===== src/rtl/mips16_core_param.sv =====
// Parametrised multi-cycle MIPS-style core: 16-bit encodings, DW-bit datapath,
// loadable instruction memory, eight registers (r0 = 0), start/busy/halted control.
module mips16_core_param #(
  parameter int DW      = 16,
  parameter int IMEM_AW = 4
) (
  input  logic               clk,
  input  logic               rst,
  input  logic               start_i,
  input  logic               prog_we_i,
  input  logic [IMEM_AW-1:0] prog_addr_i,
  input  logic [15:0]        prog_data_i,
  output logic [DW-1:0]      result_o,
  output logic               wb_valid_o,
  output logic [2:0]         wb_rd_o,
  output logic [IMEM_AW-1:0] pc_o,
  output logic               busy_o,
  output logic               halted_o
);
  localparam int IMEM_DEPTH = 2 ** IMEM_AW;
  localparam logic [IMEM_AW-1:0] PC_ONE = IMEM_AW'(1);

  typedef enum logic [1:0] {S_IDLE, S_FETCH, S_EXEC, S_HALT} state_t;

  state_t             state_q;
  logic [IMEM_AW-1:0] pc_q, pc_d;
  logic [15:0]        ir_q;
  logic [15:0]        imem_q [IMEM_DEPTH];
  logic [DW-1:0]      rf_q [8];
  logic [DW-1:0]      result_q, alu_d;
  logic [2:0]         wb_rd_q;
  logic               wb_valid_q, wr_en_d;
  logic               busy_q, halted_q;

  logic [3:0]         op;
  logic [2:0]         rd, rs, rt;
  logic [DW-1:0]      rdVal, rsVal, rtVal, simm;
  logic [IMEM_AW-1:0] simmPc, brTarget;
  logic               progAllowed;

  assign op    = ir_q[15:12];
  assign rd    = ir_q[11:9];
  assign rs    = ir_q[8:6];
  assign rt    = ir_q[5:3];
  assign rdVal = rf_q[rd];
  assign rsVal = rf_q[rs];
  assign rtVal = rf_q[rt];
  assign simm  = {{(DW-6){ir_q[5]}}, ir_q[5:0]};

  // Branch offset is sign-extended then truncated so targets wrap modulo the memory depth.
  assign simmPc   = IMEM_AW'({{10{ir_q[5]}}, ir_q[5:0]});
  assign brTarget = pc_q + PC_ONE + simmPc;

  assign progAllowed = (state_q == S_IDLE) || (state_q == S_HALT);

  // Memory has no reset so a program survives rst.
  always_ff @(posedge clk) begin
    if (prog_we_i && progAllowed) imem_q[prog_addr_i] <= prog_data_i;
  end

  always_comb begin
    alu_d   = '0;
    wr_en_d = 1'b0;
    pc_d    = pc_q + PC_ONE;
    case (op)
      4'h0: begin alu_d = rsVal + rtVal; wr_en_d = 1'b1; end
      4'h1: begin alu_d = rsVal - rtVal; wr_en_d = 1'b1; end
      4'h2: begin alu_d = rsVal + simm;  wr_en_d = 1'b1; end
      4'h3: begin alu_d = rsVal & rtVal; wr_en_d = 1'b1; end
      4'h4: begin alu_d = rsVal | rtVal; wr_en_d = 1'b1; end
      4'h5: begin alu_d = rsVal ^ rtVal; wr_en_d = 1'b1; end
      4'h6: begin
        alu_d   = ($signed(rsVal) < $signed(rtVal)) ? DW'(1) : '0;
        wr_en_d = 1'b1;
      end
      4'h7: if (rdVal == rsVal) pc_d = brTarget;
      4'h8: pc_d = ir_q[IMEM_AW-1:0];
      4'hF: pc_d = pc_q;
      default: ;
    endcase
  end

  // rf_q[0] is never written, so r0 reads zero without a read-side mux.
  always_ff @(posedge clk or posedge rst) begin
    if (rst) begin
      state_q    <= S_IDLE;
      pc_q       <= '0;
      ir_q       <= '0;
      result_q   <= '0;
      wb_rd_q    <= '0;
      wb_valid_q <= 1'b0;
      busy_q     <= 1'b0;
      halted_q   <= 1'b0;
      for (int i = 0; i < 8; i++) rf_q[i] <= '0;
    end else begin
      wb_valid_q <= 1'b0;
      case (state_q)
        S_IDLE, S_HALT: begin
          if (start_i) begin
            state_q  <= S_FETCH;
            pc_q     <= '0;
            busy_q   <= 1'b1;
            halted_q <= 1'b0;
          end
        end
        S_FETCH: begin
          ir_q    <= imem_q[pc_q];
          state_q <= S_EXEC;
        end
        S_EXEC: begin
          pc_q <= pc_d;
          if (op == 4'hF) begin
            state_q  <= S_HALT;
            busy_q   <= 1'b0;
            halted_q <= 1'b1;
          end else begin
            state_q <= S_FETCH;
          end
          if (wr_en_d) begin
            result_q   <= alu_d;
            wb_rd_q    <= rd;
            wb_valid_q <= 1'b1;
            if (rd != 3'd0) rf_q[rd] <= alu_d;
          end
        end
        default: state_q <= S_IDLE;
      endcase
    end
  end

  assign result_o   = result_q;
  assign wb_valid_o = wb_valid_q;
  assign wb_rd_o    = wb_rd_q;
  assign pc_o       = pc_q;
  assign busy_o     = busy_q;
  assign halted_o   = halted_q;

endmodule


===== config.mk =====
export PLATFORM = ihp-sg13g2
export DESIGN_NAME = mips16_core_param
export DESIGN_NICKNAME = d
export VERILOG_FILES = /design/src/rtl/mips16_core_param.sv
export SDC_FILE = /design/constraint.sdc
export NUM_CORES = 1
export LEC_CHECK = 0
export BUFFER_PORTS_ARGS = -buffer_cell sg13g2_buf_2
export CORE_MARGIN = 24
export CORE_UTILIZATION = 45
export DETAILED_ROUTE_END_ITERATION = 10
export HOLD_SLACK_MARGIN = 0.08
export SLEW_MARGIN = 20
export SYNTH_ARGS = -nofsm -noshare
export SYNTH_HDL_FRONTEND = slang
export SYNTH_SLANG_ARGS = --single-unit

===== constraint.sdc =====
create_clock -name clk -period 3.06 [get_ports clk]
set_input_delay 0.153 -clock clk [delete_from_list [all_inputs] [get_ports clk]]
set_output_delay 0.153 -clock clk [all_outputs]
set_load 0.01 [all_outputs]

======== Word-level counts from Yosys, hierarchy flattened ========
Memories as Yosys holds them, arrays and structs flattened. A register that Yosys moved wholly into a read port is not among the register bits.
Cells that the tools add are included.
operators by class
  add/subtract/negate cells ............... 5
  multipliers ............................. 0
  div/mod/pow operators ................... 0
  magnitude comparators ................... 5
  equality and inequality tests ........... 16
  shift operators ......................... 0
  muxes and demuxes ....................... 32
  bitwise logic cells ..................... 6
  reductions and logical operators ........ 13
operator list
  kind                                           count
  binary-select mux 16 bit (select 3 bit)        3
  bitwise mux 128 bit                            1
  two-way mux 16 bit                             7
  case mux 16 bit (7 select lines)               1
  demux 16 bit (select 3 bit)                    1
  adder 16 bit                                   2
  bitwise AND 16 bit                             1
  == test 16 bit                                 1
  == test 4 x 3 -> 1 bit, second input constant  4
  < comparator 16 bit                            1
  bitwise OR 16 bit                              1
  subtractor 16 bit                              1
  XOR 16 bit                                     1
  >= comparator 4 bit, second input constant     3
  NOT 3 -> 4 bit                                 3
  case mux 4 bit (3 select lines)                1
  two-way mux 1 bit                              10
  AND reduction 3 bit                            3
  == test 4 x 2 -> 1 bit, second input constant  2
  == test 4 bit, second input constant           2
  two-way mux 4 bit                              2
  case mux 4 bit (2 select lines)                1
  OR reduction 7 bit                             1
  inequality test 2 bit, second input constant   3
  other kinds (17)                               21
storage, ports and cells
  register bits ........................... 156
  bits in latches ......................... 0
  bits in writable memories ............... 256
  bits in read-only memories .............. 0
  input bits .............................. 24
  word-level logic and storage cells ...... 93
  memories kept ........................... 1
memory list
  memory  words  width  read ports  clocked after Yosys merged registers in  wr ports  line  text
  imem_q  16     16     1           1                                        1         28    logic [15:0] imem_q [IMEM_DEPTH];

======== Logic depth before layout (Yosys ltp) ========
Gate-level depths: netlist (run 1).
  depth after elaboration ................. 8
  mapped depth ............................ 20
  depth with buffers taken out ............ 11

======== Least setup slack after synthesis (run 1) ========
No wires, ideal clock.
  path type ............................... register to register
  start ................................... register ir_q[5], read port of imem_q
  end ..................................... register result_q[14], in the netlist result_o[14]
  setup time .............................. 0.122 ns
  arrival ................................. 2.149 ns
  setup slack ............................. 0.789 ns
  stages on the path, launching flop included .. 18
  path buffers ............................ 6
  period minus slack after synthesis ...... 2.271 ns
  cell sequence ........................... dfrbpq_1 > buf_16 > buf_16 > mux2_1 > a221oi_1 > nor4_2 > o21ai_1 > o21ai_1 > a221oi_1 > buf_4 > a221oi_1 > buf_4 > o21ai_1 > buf_4 > a21oi_1 > or4_1 > buf_8 > mux2_1
between the ends
  cells in the longest elaborated chain, start to end .. 6
  elaborated cells between the ends (all ways) .. 11
  those cells by class .................... add/sub: 3; mux: 4; bitwise: 4
RTL lines
  item                                                   line  text
  start, declared                                        27    logic [15:0] ir_q;
  NOT 3 -> 4 bit (not written as such)                   47    assign rtVal = rf_q[rt];
  binary-select mux 16 bit (select 3 bit)                47
  two-way mux 16 bit (not written as such) (2 in a row)  47
  subtractor 16 bit (tied with other cells)              67    4'h1: begin alu_d = rsVal - rtVal; wr_en_d = 1'b1; end
  case mux 16 bit (7 select lines) *                     65    case (op)
  end signal, assigned                                   120   result_q <= alu_d;
  end, declared                                          30    logic [DW-1:0] result_q, alu_d;
Every way passes the cells marked *; elsewhere a longest branch is shown, timed or not. The select of a mux whose other input is x is not followed.
A chain may end at the register's enable or synchronous reset.

======== Final worst setup path (run 1) ========
  start ................................... register ir_q[3], read port of imem_q
  end ..................................... register result_q[12], in the netlist result_o[12]
The elaborated chain is that of the path after synthesis.

==> impl_metrics.json, run 1 <==
{
  "dr.pass1.iters": 5,
  "end_kind": "register",
  "grt.total_usage": 0.08919,
  "fin_nets": 2586,
  "avgViaCountPerCell": 6.851,
  "vias": 17573,
  "initial_core_util": 0.4543,
  "clk_path_buf_depth": 3,
  "status": "finished clean",
  "ys_warn_count": 1,
  "drv_slew": 0,
  "portBuffers": 49,
  "first_iter_violations": 996,
  "cts_tree": "built",
  "setup_viol": 0,
  "drt-wirelength-per-cell_um": 35.73,
  "core-area_um2": 96860,
  "rsz0062_at_grt": "no",
  "yosysTopAreaCell": "dfrbpq_1",
  "grt_pass1_wl_mm": 137.0,
  "gp_congestion": 0.5226,
  "setup.worst_path.start_class": "register",
  "drive_gt1_frac": 0.06433,
  "max_stage_delay_ns": 0.33,
  "hpwl_mm": 70.53,
  "synthSimpleGateAreaFrac": 0.09562,
  "syn_area_um2": 44010,
  "path_class": "reg -> reg",
  "ir_worst_vdd_v": 0.01174,
  "drv_cap": 0,
  "p_leak_nw": 3301,
  "synthCells": 2163,
  "cts.sinks": 412,
  "wl_mm": 91.65,
  "finalWorstSetupSlack_ns": 0.1216,
  "synth_top_area_frac": 0.4587,
  "htree_levels": 3,
  "period_minus_slack_ns": 2.938,
  "avgSynthCellArea_um2": 20.35,
  "yosys-top-cells-area": "dfrbpq_1 (46%), mux2_1 (19%), mux4_1 (9.2%)",
  "fanout_violations": 0,
  "clock_latency_ns": 0.30,
  "p_per_area_nw_per_um2": 447.6,
  "dpl_worst_slack_ns": -0.02004,
  "drcViolationCount": 0,
  "n_fill_cell": 5194,
  "cp.arrival_ns": 3.09,
  "row_count": 82,
  "grt_pass1_vias": 18173,
  "synth_comb_area_leader": "multiplexers",
  "slowest_stage": "dfrbpq_1",
  "worstPathCellList": "buf_2, buf_4, mux2_1, nor2_1, nor3_2, a22oi_1, o21ai_1, a21oi_2, buf_1, o21ai_1, mux2_1, a221oi_1, buf_1, a21oi_1",
  "fp.dieH_um": 360.7,
  "slew_headroom": 0.7078,
  "cp_top_family": "compound AO/OA/AOI/OAI gates",
  "taps": 0,
  "clkTransAtPathRegs_ns": 0.02,
  "critical_path.max_fanout": 8,
  "clock_tree.root_cell": "buf_16",
  "finClkSkew_ns": 0.01162,
  "synth-compound-area-share": 0.07611,
  "antenna_found_initial": 0,
  "cts_buffers": 61,
  "hold_viol": 0,
  "diodes": 0,
  "path_buf_inv": 4,
  "synth.area.mux_share": 0.2843,
  "min_path_type": "in -> async",
  "dieArea_um2": 130100,
  "io_pins": 50,
  "power.total_mw": 21.98,
  "synth_seq_cells": 412,
  "crit_required_ns": 3.22,
  "period_share": 0.9603,
  "ys_seq_area_frac": 0.4587,
  "grt_remaining_overflow": 0,
  "postRouteAntennaNets": 0,
  "tightest_slew_ns": 0.7326,
  "synth_ff_type": "dfrbpq_1",
  "synth_xor_area_frac": 0.01979,
  "synth_cell_type_count": 38,
  "grt_max_degree": 9,
  "die_w_um": 360.7,
  "fmaxAchievable_mhz": 340.3,
  "area_growth_pct": 11.59
}
layer usage:
layer | up-vias | track usage | routed length (um)
Metal5 | - | 0 | 76
Metal4 | 15 | 0.004744 | 4283
Metal3 | 562 | 0.1485 | 41530
Metal2 | 8276 | 0.2097 | 45760
Metal1 | 8720 | - | -
flip-flops by register name (all words and copies together), names as in the netlist:
| name | flops |
|---|---|
| result_o | 16 |
| state_q | 2 |
| wb_rd_o | 3 |
| halted_o | 1 |
| pc_o | 4 |
| wb_valid_o | 1 |
| ir_q | 16 |
| rf_q | 112 |
| busy_o | 1 |
| imem_q | 256 |
final timing paths:
check,startpoint,to,slack (ns),cells after the start
worst max-delay path,ir_q[3],result_o[12],0.12,14
worst min-delay path,rst,wb_valid_o,0.22,2
worst max register to register,ir_q[3],result_o[12],0.12,14
min in group clk,prog_addr_i[0],imem_q[12][12],0.25,3
worst min register to register,busy_o,busy_o,0.30,2
max in group asynchronous,rst,rf_q[91],2.01,5
cells in the final DEF, fill, tap and decap left out, types with 8 or more instances in the layout:
cell type      netlist  layout
buf_16               2      65
nand3b_1             9       9
nor2b_1             38      37
dfrbpq_1           412     412
nand3_1             21      21
nand2_1             88      87
and4_1               9       9
buf_2               41      75
tiehi                1     256
mux4_1             106     106
and3_1               9       9
or3_1               13      13
a21oi_1             86      86
dlygate4sd3_1        0      17
or2_1               12      12
mux2_1             467     467
nor3_2               7       8
a22oi_1             51      51
a21o_1              19      19
xnor2_1             39      39
nor3_1              46      45
xor2_1              21      21
and2_1              21      21
a221oi_1            51      51
inv_1               37      37
buf_1              195     268
nor2_1             154     154
o21ai_1            106     106
nor4_1               9       8
nand2b_1            30      30
metrics by stage:
step                        util  hold WS, ns  std cells  area [um2]  setup TNS [ns]
after CTS                 0.5062       0.1740       2559       49030               0
after floorplan                -       0.2720       2418       45860               0
after global placement    0.4726       0.2880       2474       45770               0
after global routing      0.5070       0.1890       2565       49110               0
after detailed placement  0.4726       0.2923       2474       45770        -0.09410
final                     0.5070       0.2175       2565       49110               0
area by class of cell:
class	instances	area (um2)	share of cell area
Clock buffer	65	2948	0.06004
Clock inverter	1	10.89	0.0002217
Inverter	38	208.7	0.004249
Multi-Input combinational cell	1431	20970	0.4270
Sequential cell	412	20180	0.4110
Tie cell	256	1858	0.03783
Timing Repair Buffer	362	2932	0.05971
kinds of logic after synthesis:
| kind of cell | count (synthesis) |
|---|---|
| XOR/XNOR | 60 |
| AO/OA/AOI/OAI | 318 |
| flip-flops | 412 |
| buffers and inverters | 319 |
| other | 1 |
| multiplexers | 573 |
| AND/OR/NAND/NOR | 480 |
cells in the mapped netlist (12+ instances only):
library cell	instances
mux2_1	467
dfrbpq_1	412
buf_1	195
nor2_1	154
mux4_1	106
o21ai_1	106
nand2_1	88
a21oi_1	86
a221oi_1	51
a22oi_1	51
nor3_1	46
buf_2	41
xnor2_1	39
nor2b_1	38
inv_1	37
nand2b_1	30
buf_4	25
and2_1	21
nand3_1	21
xor2_1	21
a21o_1	19
buf_8	18
or3_1	13
or2_1	12
repair_timing:
item / CTS / global route
endpoints found under the hold margin: 42 / 0
cloned: 0 / 0
resized for setup: 0 / 10
endpoints found under the setup margin: 8 / 48
pin swaps: 1 / 3
hold buffers: 17 / 0
setup buffers: 2 / 6
where the power goes:
part | internal, mW | total [mW] | switching, mW
combinational | 3.69 | 7.32 | 3.63
sequential | 9.20 | 9.96 | 0.760
clock | 3.09 | 4.69 | 1.60
No activity file was read; power rests on OpenSTA's default activity.
==> run 2: changes to the inputs <==
Settings changed: SETUP_SLACK_MARGIN set to 0.2.
==> impl_metrics.json, run 2 (synthesis gave the netlist of run 1 again) <==
{
  "power_frac_comb": 0.334,
  "wl_mm": 88.71,
  "clock_tree.root_cell": "buf_16",
  "dpl_worst_slack_ns": 0.07441,
  "fanout_violations": 0,
  "area_growth_pct": 12.03,
  "grt_max_degree": 9,
  "reg_top3": "imem_q x256, rf_q x112",
  "endpoint": "rf_q[90]",
  "status": "finished clean",
  "grtUsagemetal2": 0.2119,
  "largest_reg_flops": 256,
  "reg2reg_slack_ns": 0.32,
  "rsz0062_at_grt": "no",
  "slew_headroom": 0.7145,
  "io_pins": 50,
  "hold_viol": 0,
  "diodes": 0,
  "drcViolationCount": 0,
  "period_share": 0.8964,
  "grtUsagemetal4": 0.003173,
  "fin_setup_tns_ns": 0,
  "drt-wirelength-per-cell_um": 34.52,
  "cp.arrival_ns": 2.89,
  "regMostFlops": "imem_q",
  "grt_use_metal3": 0.1386,
  "dp_cells": 2467,
  "finalWorstSetupSlack_ns": 0.3171,
  "end_kind": "register",
  "cp-startpoint": "ir_q[5]",
  "hpwl_mm": 70.28,
  "grt_pass1_wl_mm": 134.6,
  "fin_nets": 2590,
  "grt_remaining_overflow": 0,
  "seqPwrFrac": 0.453,
  "clkTransAtPathRegs_ns": 0.03,
  "first_iter_violations": 1176,
  "drt-metal2-wl_mm": 44.94,
  "critical_path.max_fanout": 8,
  "seqCellArea_um2": 20190,
  "r2r_cells": 14,
  "gp_congestion": 0.5468,
  "die_w_um": 360.7,
  "postRouteAntennaNets": 0,
  "p_leak_nw": 3300,
  "route.metal4.wl_mm": 4.301,
  "cts.sinks": 412,
  "crit_required_ns": 3.21,
  "setup.worst_path.start_class": "register",
  "taps": 0,
  "r2r_end": "rf_q[90]",
  "placed_area_um2": 45730,
  "n_fill_cell": 5141,
  "htree_levels": 3,
  "fp.dieH_um": 360.7,
  "drive_gt1_frac": 0.07549,
  "p_int_mw": 16.03,
  "grt.total_usage": 0.08668,
  "fin_cells": 2570,
  "wl_metal3_mm": 39.21,
  "drv_cap": 0,
  "crit-reg2reg-launch": "ir_q[5]",
  "final_common_cell": "mux2_1",
  "min_path_type": "in -> async",
  "clk_path_buf_depth": 3,
  "final_cell_mix": "mux2_1 (467), dfrbpq_1 (411), tiehi (256), buf_1 (256), nor2_1 (152)",
  "avgViaCountPerCell": 6.859,
  "initial_core_util": 0.4543,
  "ir_worst_vdd_v": 0.01049,
  "setup_viol": 0,
  "antenna_found_initial": 0,
  "portBuffers": 49,
  "finalInstanceArea_um2": 49300,
  "core-area_um2": 96860,
  "row_count": 82,
  "path_class": "reg -> reg",
  "p_per_area_nw_per_um2": 447.2,
  "power_switching_share": 0.2726,
  "finClkSkew_ns": 0.01391,
  "cts_buffers": 61,
  "period_minus_slack_ns": 2.743,
  "grt_pass1_vias": 17851,
  "dr.pass1.iters": 5,
  "tightest_slew_ns": 0.7158,
  "netSwitchingPower_mw": 6.011,
  "clock_latency_ns": 0.30,
  "multi_input_area_um2": 21010,
  "fmaxAchievable_mhz": 364.6,
  "vias": 17628,
  "clock_power_share": 0.213,
  "busiest_layer": "Metal2",
  "drv_slew": 0,
  "dieArea_um2": 130100,
  "power.total_mw": 22.05,
  "cts_tree": "built"
}
## run 2: cell count changes in the layout (fill, tap and decap cells not counted), sizes merged
cell  delta
buf      +4
inv      +1
## run 2: metrics by stage
step | util | hold WS (ns)
detailed placement | 0.4721 | 0.2929
CTS | 0.5060 | 0.08851
global route | 0.5090 | 0.09326
global placement | 0.4721 | 0.2856
floorplan | - | 0.2720
finish | 0.5090 | 0.1382
## run 2: metal layers
layer | vias to the layer above | part of all wire
Metal5 | - | 0.0029
Metal3 | 631 | 0.44
Metal4 | 21 | 0.048
Metal2 | 8245 | 0.51
Metal1 | 8731 | -
## run 2: worst min path at each step
stage,endpoint,slack [ns],cells after the start
finish,wb_valid_o,0.14,2
CTS,wb_valid_o,0.09,2
global placement,busy_o,0.29,2
global route,wb_valid_o,0.09,2
detailed placement,result_o[2],0.29,2
floorplan,busy_o,0.27,2
## run 2: final cells by class
cell class	count	area share
Multi-Input combinational cell	1431	0.4262
Sequential cell	412	0.4094
Timing Repair Buffer	366	0.06234
Clock buffer	65	0.05980
Tie cell	256	0.03769
Inverter	38	0.004269
Clock inverter	2	0.0002944
## run 2: critical path, cell delays in order (launching register included)
cell and delay [ns]:
dfrbpq_1 0.24, buf_2 0.18, buf_4 0.16, mux2_1 0.13, a221oi_1 0.13, nor4_2 0.19
nor3_2 0.09, or4_1 0.26, nor2b_1 0.10, a221oi_1 0.20, mux2_1 0.22, nor4_1 0.24
buf_1 0.26, nor2_1 0.09, a22oi_1 0.09
## run 2: timing repair
| action | CTS | global route |
|---|---|---|
| setup buffers | 3 | 16 |
| pin swaps | 1 | 14 |
| endpoints found under the setup margin | 72 | 98 |
| hold buffers | 17 | 0 |
| gates resized for setup | 5 | 33 |
| hold endpoints to repair | 45 | 0 |
## run 2: power groups by stage
| stage | Clock, mW | Sequential (mW) | Combinational [mW] |
|---|---|---|---|
| finish | 4.70 | 9.98 | 7.37 |
| global route | 4.90 | 10.1 | 7.92 |
| CTS | 4.72 | 9.98 | 7.18 |
| detailed placement | 0 | 10.0 | 7.13 |
| global placement | 0 | 9.99 | 7.01 |
| floorplan | 0 | 9.64 | 5.91 |
==> run 3: changes to the inputs <==
Settings changed: CORE_ASPECT_RATIO set to 0.6, CTS_BUF_LIST set to sg13g2_buf_4 sg13g2_buf_8 sg13g2_buf_16, PLACE_DENSITY_LB_ADDON set to 0.2.
==> impl_metrics.json, run 3 (synthesis gave the netlist of run 1 again) <==
{
  "status": "finished clean",
  "slowest_stage": "dfrbpq_1",
  "clk_path_buf_depth": 3,
  "first_iter_violations": 840,
  "avgViaCountPerCell": 6.719,
  "power_switching_share": 0.2797,
  "regMostFlops": "imem_q",
  "max_stage_delay_ns": 0.26,
  "core-area_um2": 96130,
  "netSwitchingPower_mw": 6.245,
  "area_growth_pct": 12.11,
  "cts_buffers": 61,
  "dr.pass1.iters": 5,
  "dieArea_um2": 131100,
  "finClkSkew_ns": 0.01085,
  "path_class": "reg -> reg",
  "fmaxAchievable_mhz": 358.3,
  "finalWorstSetupSlack_ns": 0.2694,
  "p_per_area_nw_per_um2": 452.6,
  "row_count": 63,
  "cts_tree": "built",
  "initial_core_util": 0.4578,
  "fin_nets": 2598,
  "clock_power_share": 0.213,
  "dpl_worst_slack_ns": 0.1111,
  "power_frac_comb": 0.340,
  "postRouteAntennaNets": 0,
  "final_util": 0.5132,
  "ir_worst_vdd_v": 0.006671,
  "io_pins": 50,
  "grt_max_degree": 9,
  "slew_headroom": 0.6761,
  "clkTransAtPathRegs_ns": 0.03,
  "rsz0062_at_grt": "yes",
  "hpwl_mm": 76.34,
  "reg_top3": "imem_q x256, rf_q x112",
  "clock_tree.root_cell": "buf_16",
  "clock_latency_ns": 0.29,
  "gp_congestion": 0.5199,
  "hold_ws_ns": 0.1313,
  "min_path_type": "in -> async",
  "grt_pass1_wl_mm": 144.1,
  "taps": 0,
  "fin_setup_tns_ns": 0,
  "drive_gt1_frac": 0.07994,
  "final_cell_mix": "mux2_1 (467), dfrbpq_1 (412), tiehi (256)",
  "grt_remaining_overflow": 0,
  "period_minus_slack_ns": 2.791,
  "crit_required_ns": 3.21,
  "crit-reg2reg-launch": "ir_q[6]",
  "die_w_um": 451.7,
  "fp.dieH_um": 290.2,
  "end_kind": "register",
  "grt.total_usage": 0.09438,
  "drcViolationCount": 0,
  "cp.arrival_ns": 2.94,
  "seqPwrFrac": 0.447,
  "p_leak_nw": 3240,
  "drt-wirelength-per-cell_um": 37.74,
  "htree_levels": 3,
  "antenna_found_initial": 0,
  "setup_viol": 0,
  "r2r_end": "rf_q[76]",
  "worstPathCellList": "buf_1, mux2_1, a221oi_1, or3_1, a22oi_1, o21ai_1, a21oi_2, buf_1, o21ai_1, mux2_1, a221oi_1, buf_2, a21oi_1",
  "diodes": 0,
  "grt_pass1_vias": 18696,
  "cp-startpoint": "ir_q[6]",
  "fanout_violations": 0,
  "largest_reg_flops": 256,
  "period_share": 0.9120,
  "drv_slew": 0,
  "reg2reg_slack_ns": 0.27,
  "drv_cap": 0,
  "critical_path.max_fanout": 8,
  "portBuffers": 49,
  "wl_mm": 97.26,
  "tightest_slew_ns": 0.8121,
  "final_common_cell": "mux2_1",
  "r2r_cells": 13,
  "cts.sinks": 412,
  "p_int_mw": 16.08,
  "hold_viol": 0,
  "vias": 17316,
  "setup.worst_path.start_class": "register"
}
-- run 3: layout make-up --
type                            instances  area [um2]
Sequential cell                       412       20180
Tie cell                              256        1858
Fill cell                            5154       46800
Clock inverter                          1       10.89
Timing Repair Buffer                  374        3152
Inverter                               38       210.5
Multi-Input combinational cell       1431       20970
Clock buffer                           65        2948
-- run 3: stage by stage --
step	instance area [um2]	power, mW	cells
2_1_floorplan	45860	15.55	2418
3_3_place_gp	45920	17.25	2480
3_5_place_dp	45920	17.36	2480
4_1_cts	49160	22.18	2563
5_1_grt	49340	23.22	2577
6_report	49340	22.33	2577
-- run 3: worst max path at each step --
stage	end	slack, ns	cells past startpoint
2_1_floorplan	result_o[14]	0.79	17
3_3_place_gp	rf_q[96]	0.14	15
3_5_place_dp	rf_q[79]	0.11	15
4_1_cts	rf_q[79]	0.20	15
5_1_grt	rf_q[48]	0.17	15
6_report	rf_q[76]	0.27	13
-- run 3: critical path: cells and delay by family, from the launching register on --
kind | cells | cell delay, ns
AND/OR/NAND/NOR | 1 | 0.23
AO/OA/AOI/OAI | 7 | 1.22
multiplexers | 2 | 0.43
buffers and inverters | 3 | 0.51
flip-flops | 1 | 0.26
-- run 3: power groups by stage --
stage	Sequential [mW]	Combinational, mW	Clock (mW)
global route	10.1	8.15	4.97
floorplan	9.64	5.91	0
detailed placement	10.0	7.34	0
CTS	9.97	7.45	4.77
global placement	10.0	7.25	0
finish	9.98	7.59	4.75
-- run 3: layer usage --
metal / up-vias / wire length, um / GRT usage
Metal5: - / 315 / 0.0009825
Metal2: 8257 / 42010 / 0.1803
Metal3: 316 / 53580 / 0.1929
Metal4: 18 / 1349 / 0.0007306
Metal1: 8725 / - / -
-- run 3: timing repair --
item	in CTS	in global routing
setup endpoints to repair	24	77
setup buffers	1	14
resized for setup	0	22
endpoints found under the hold margin	43	0
hold buffers	16	0
pin swaps	1	14
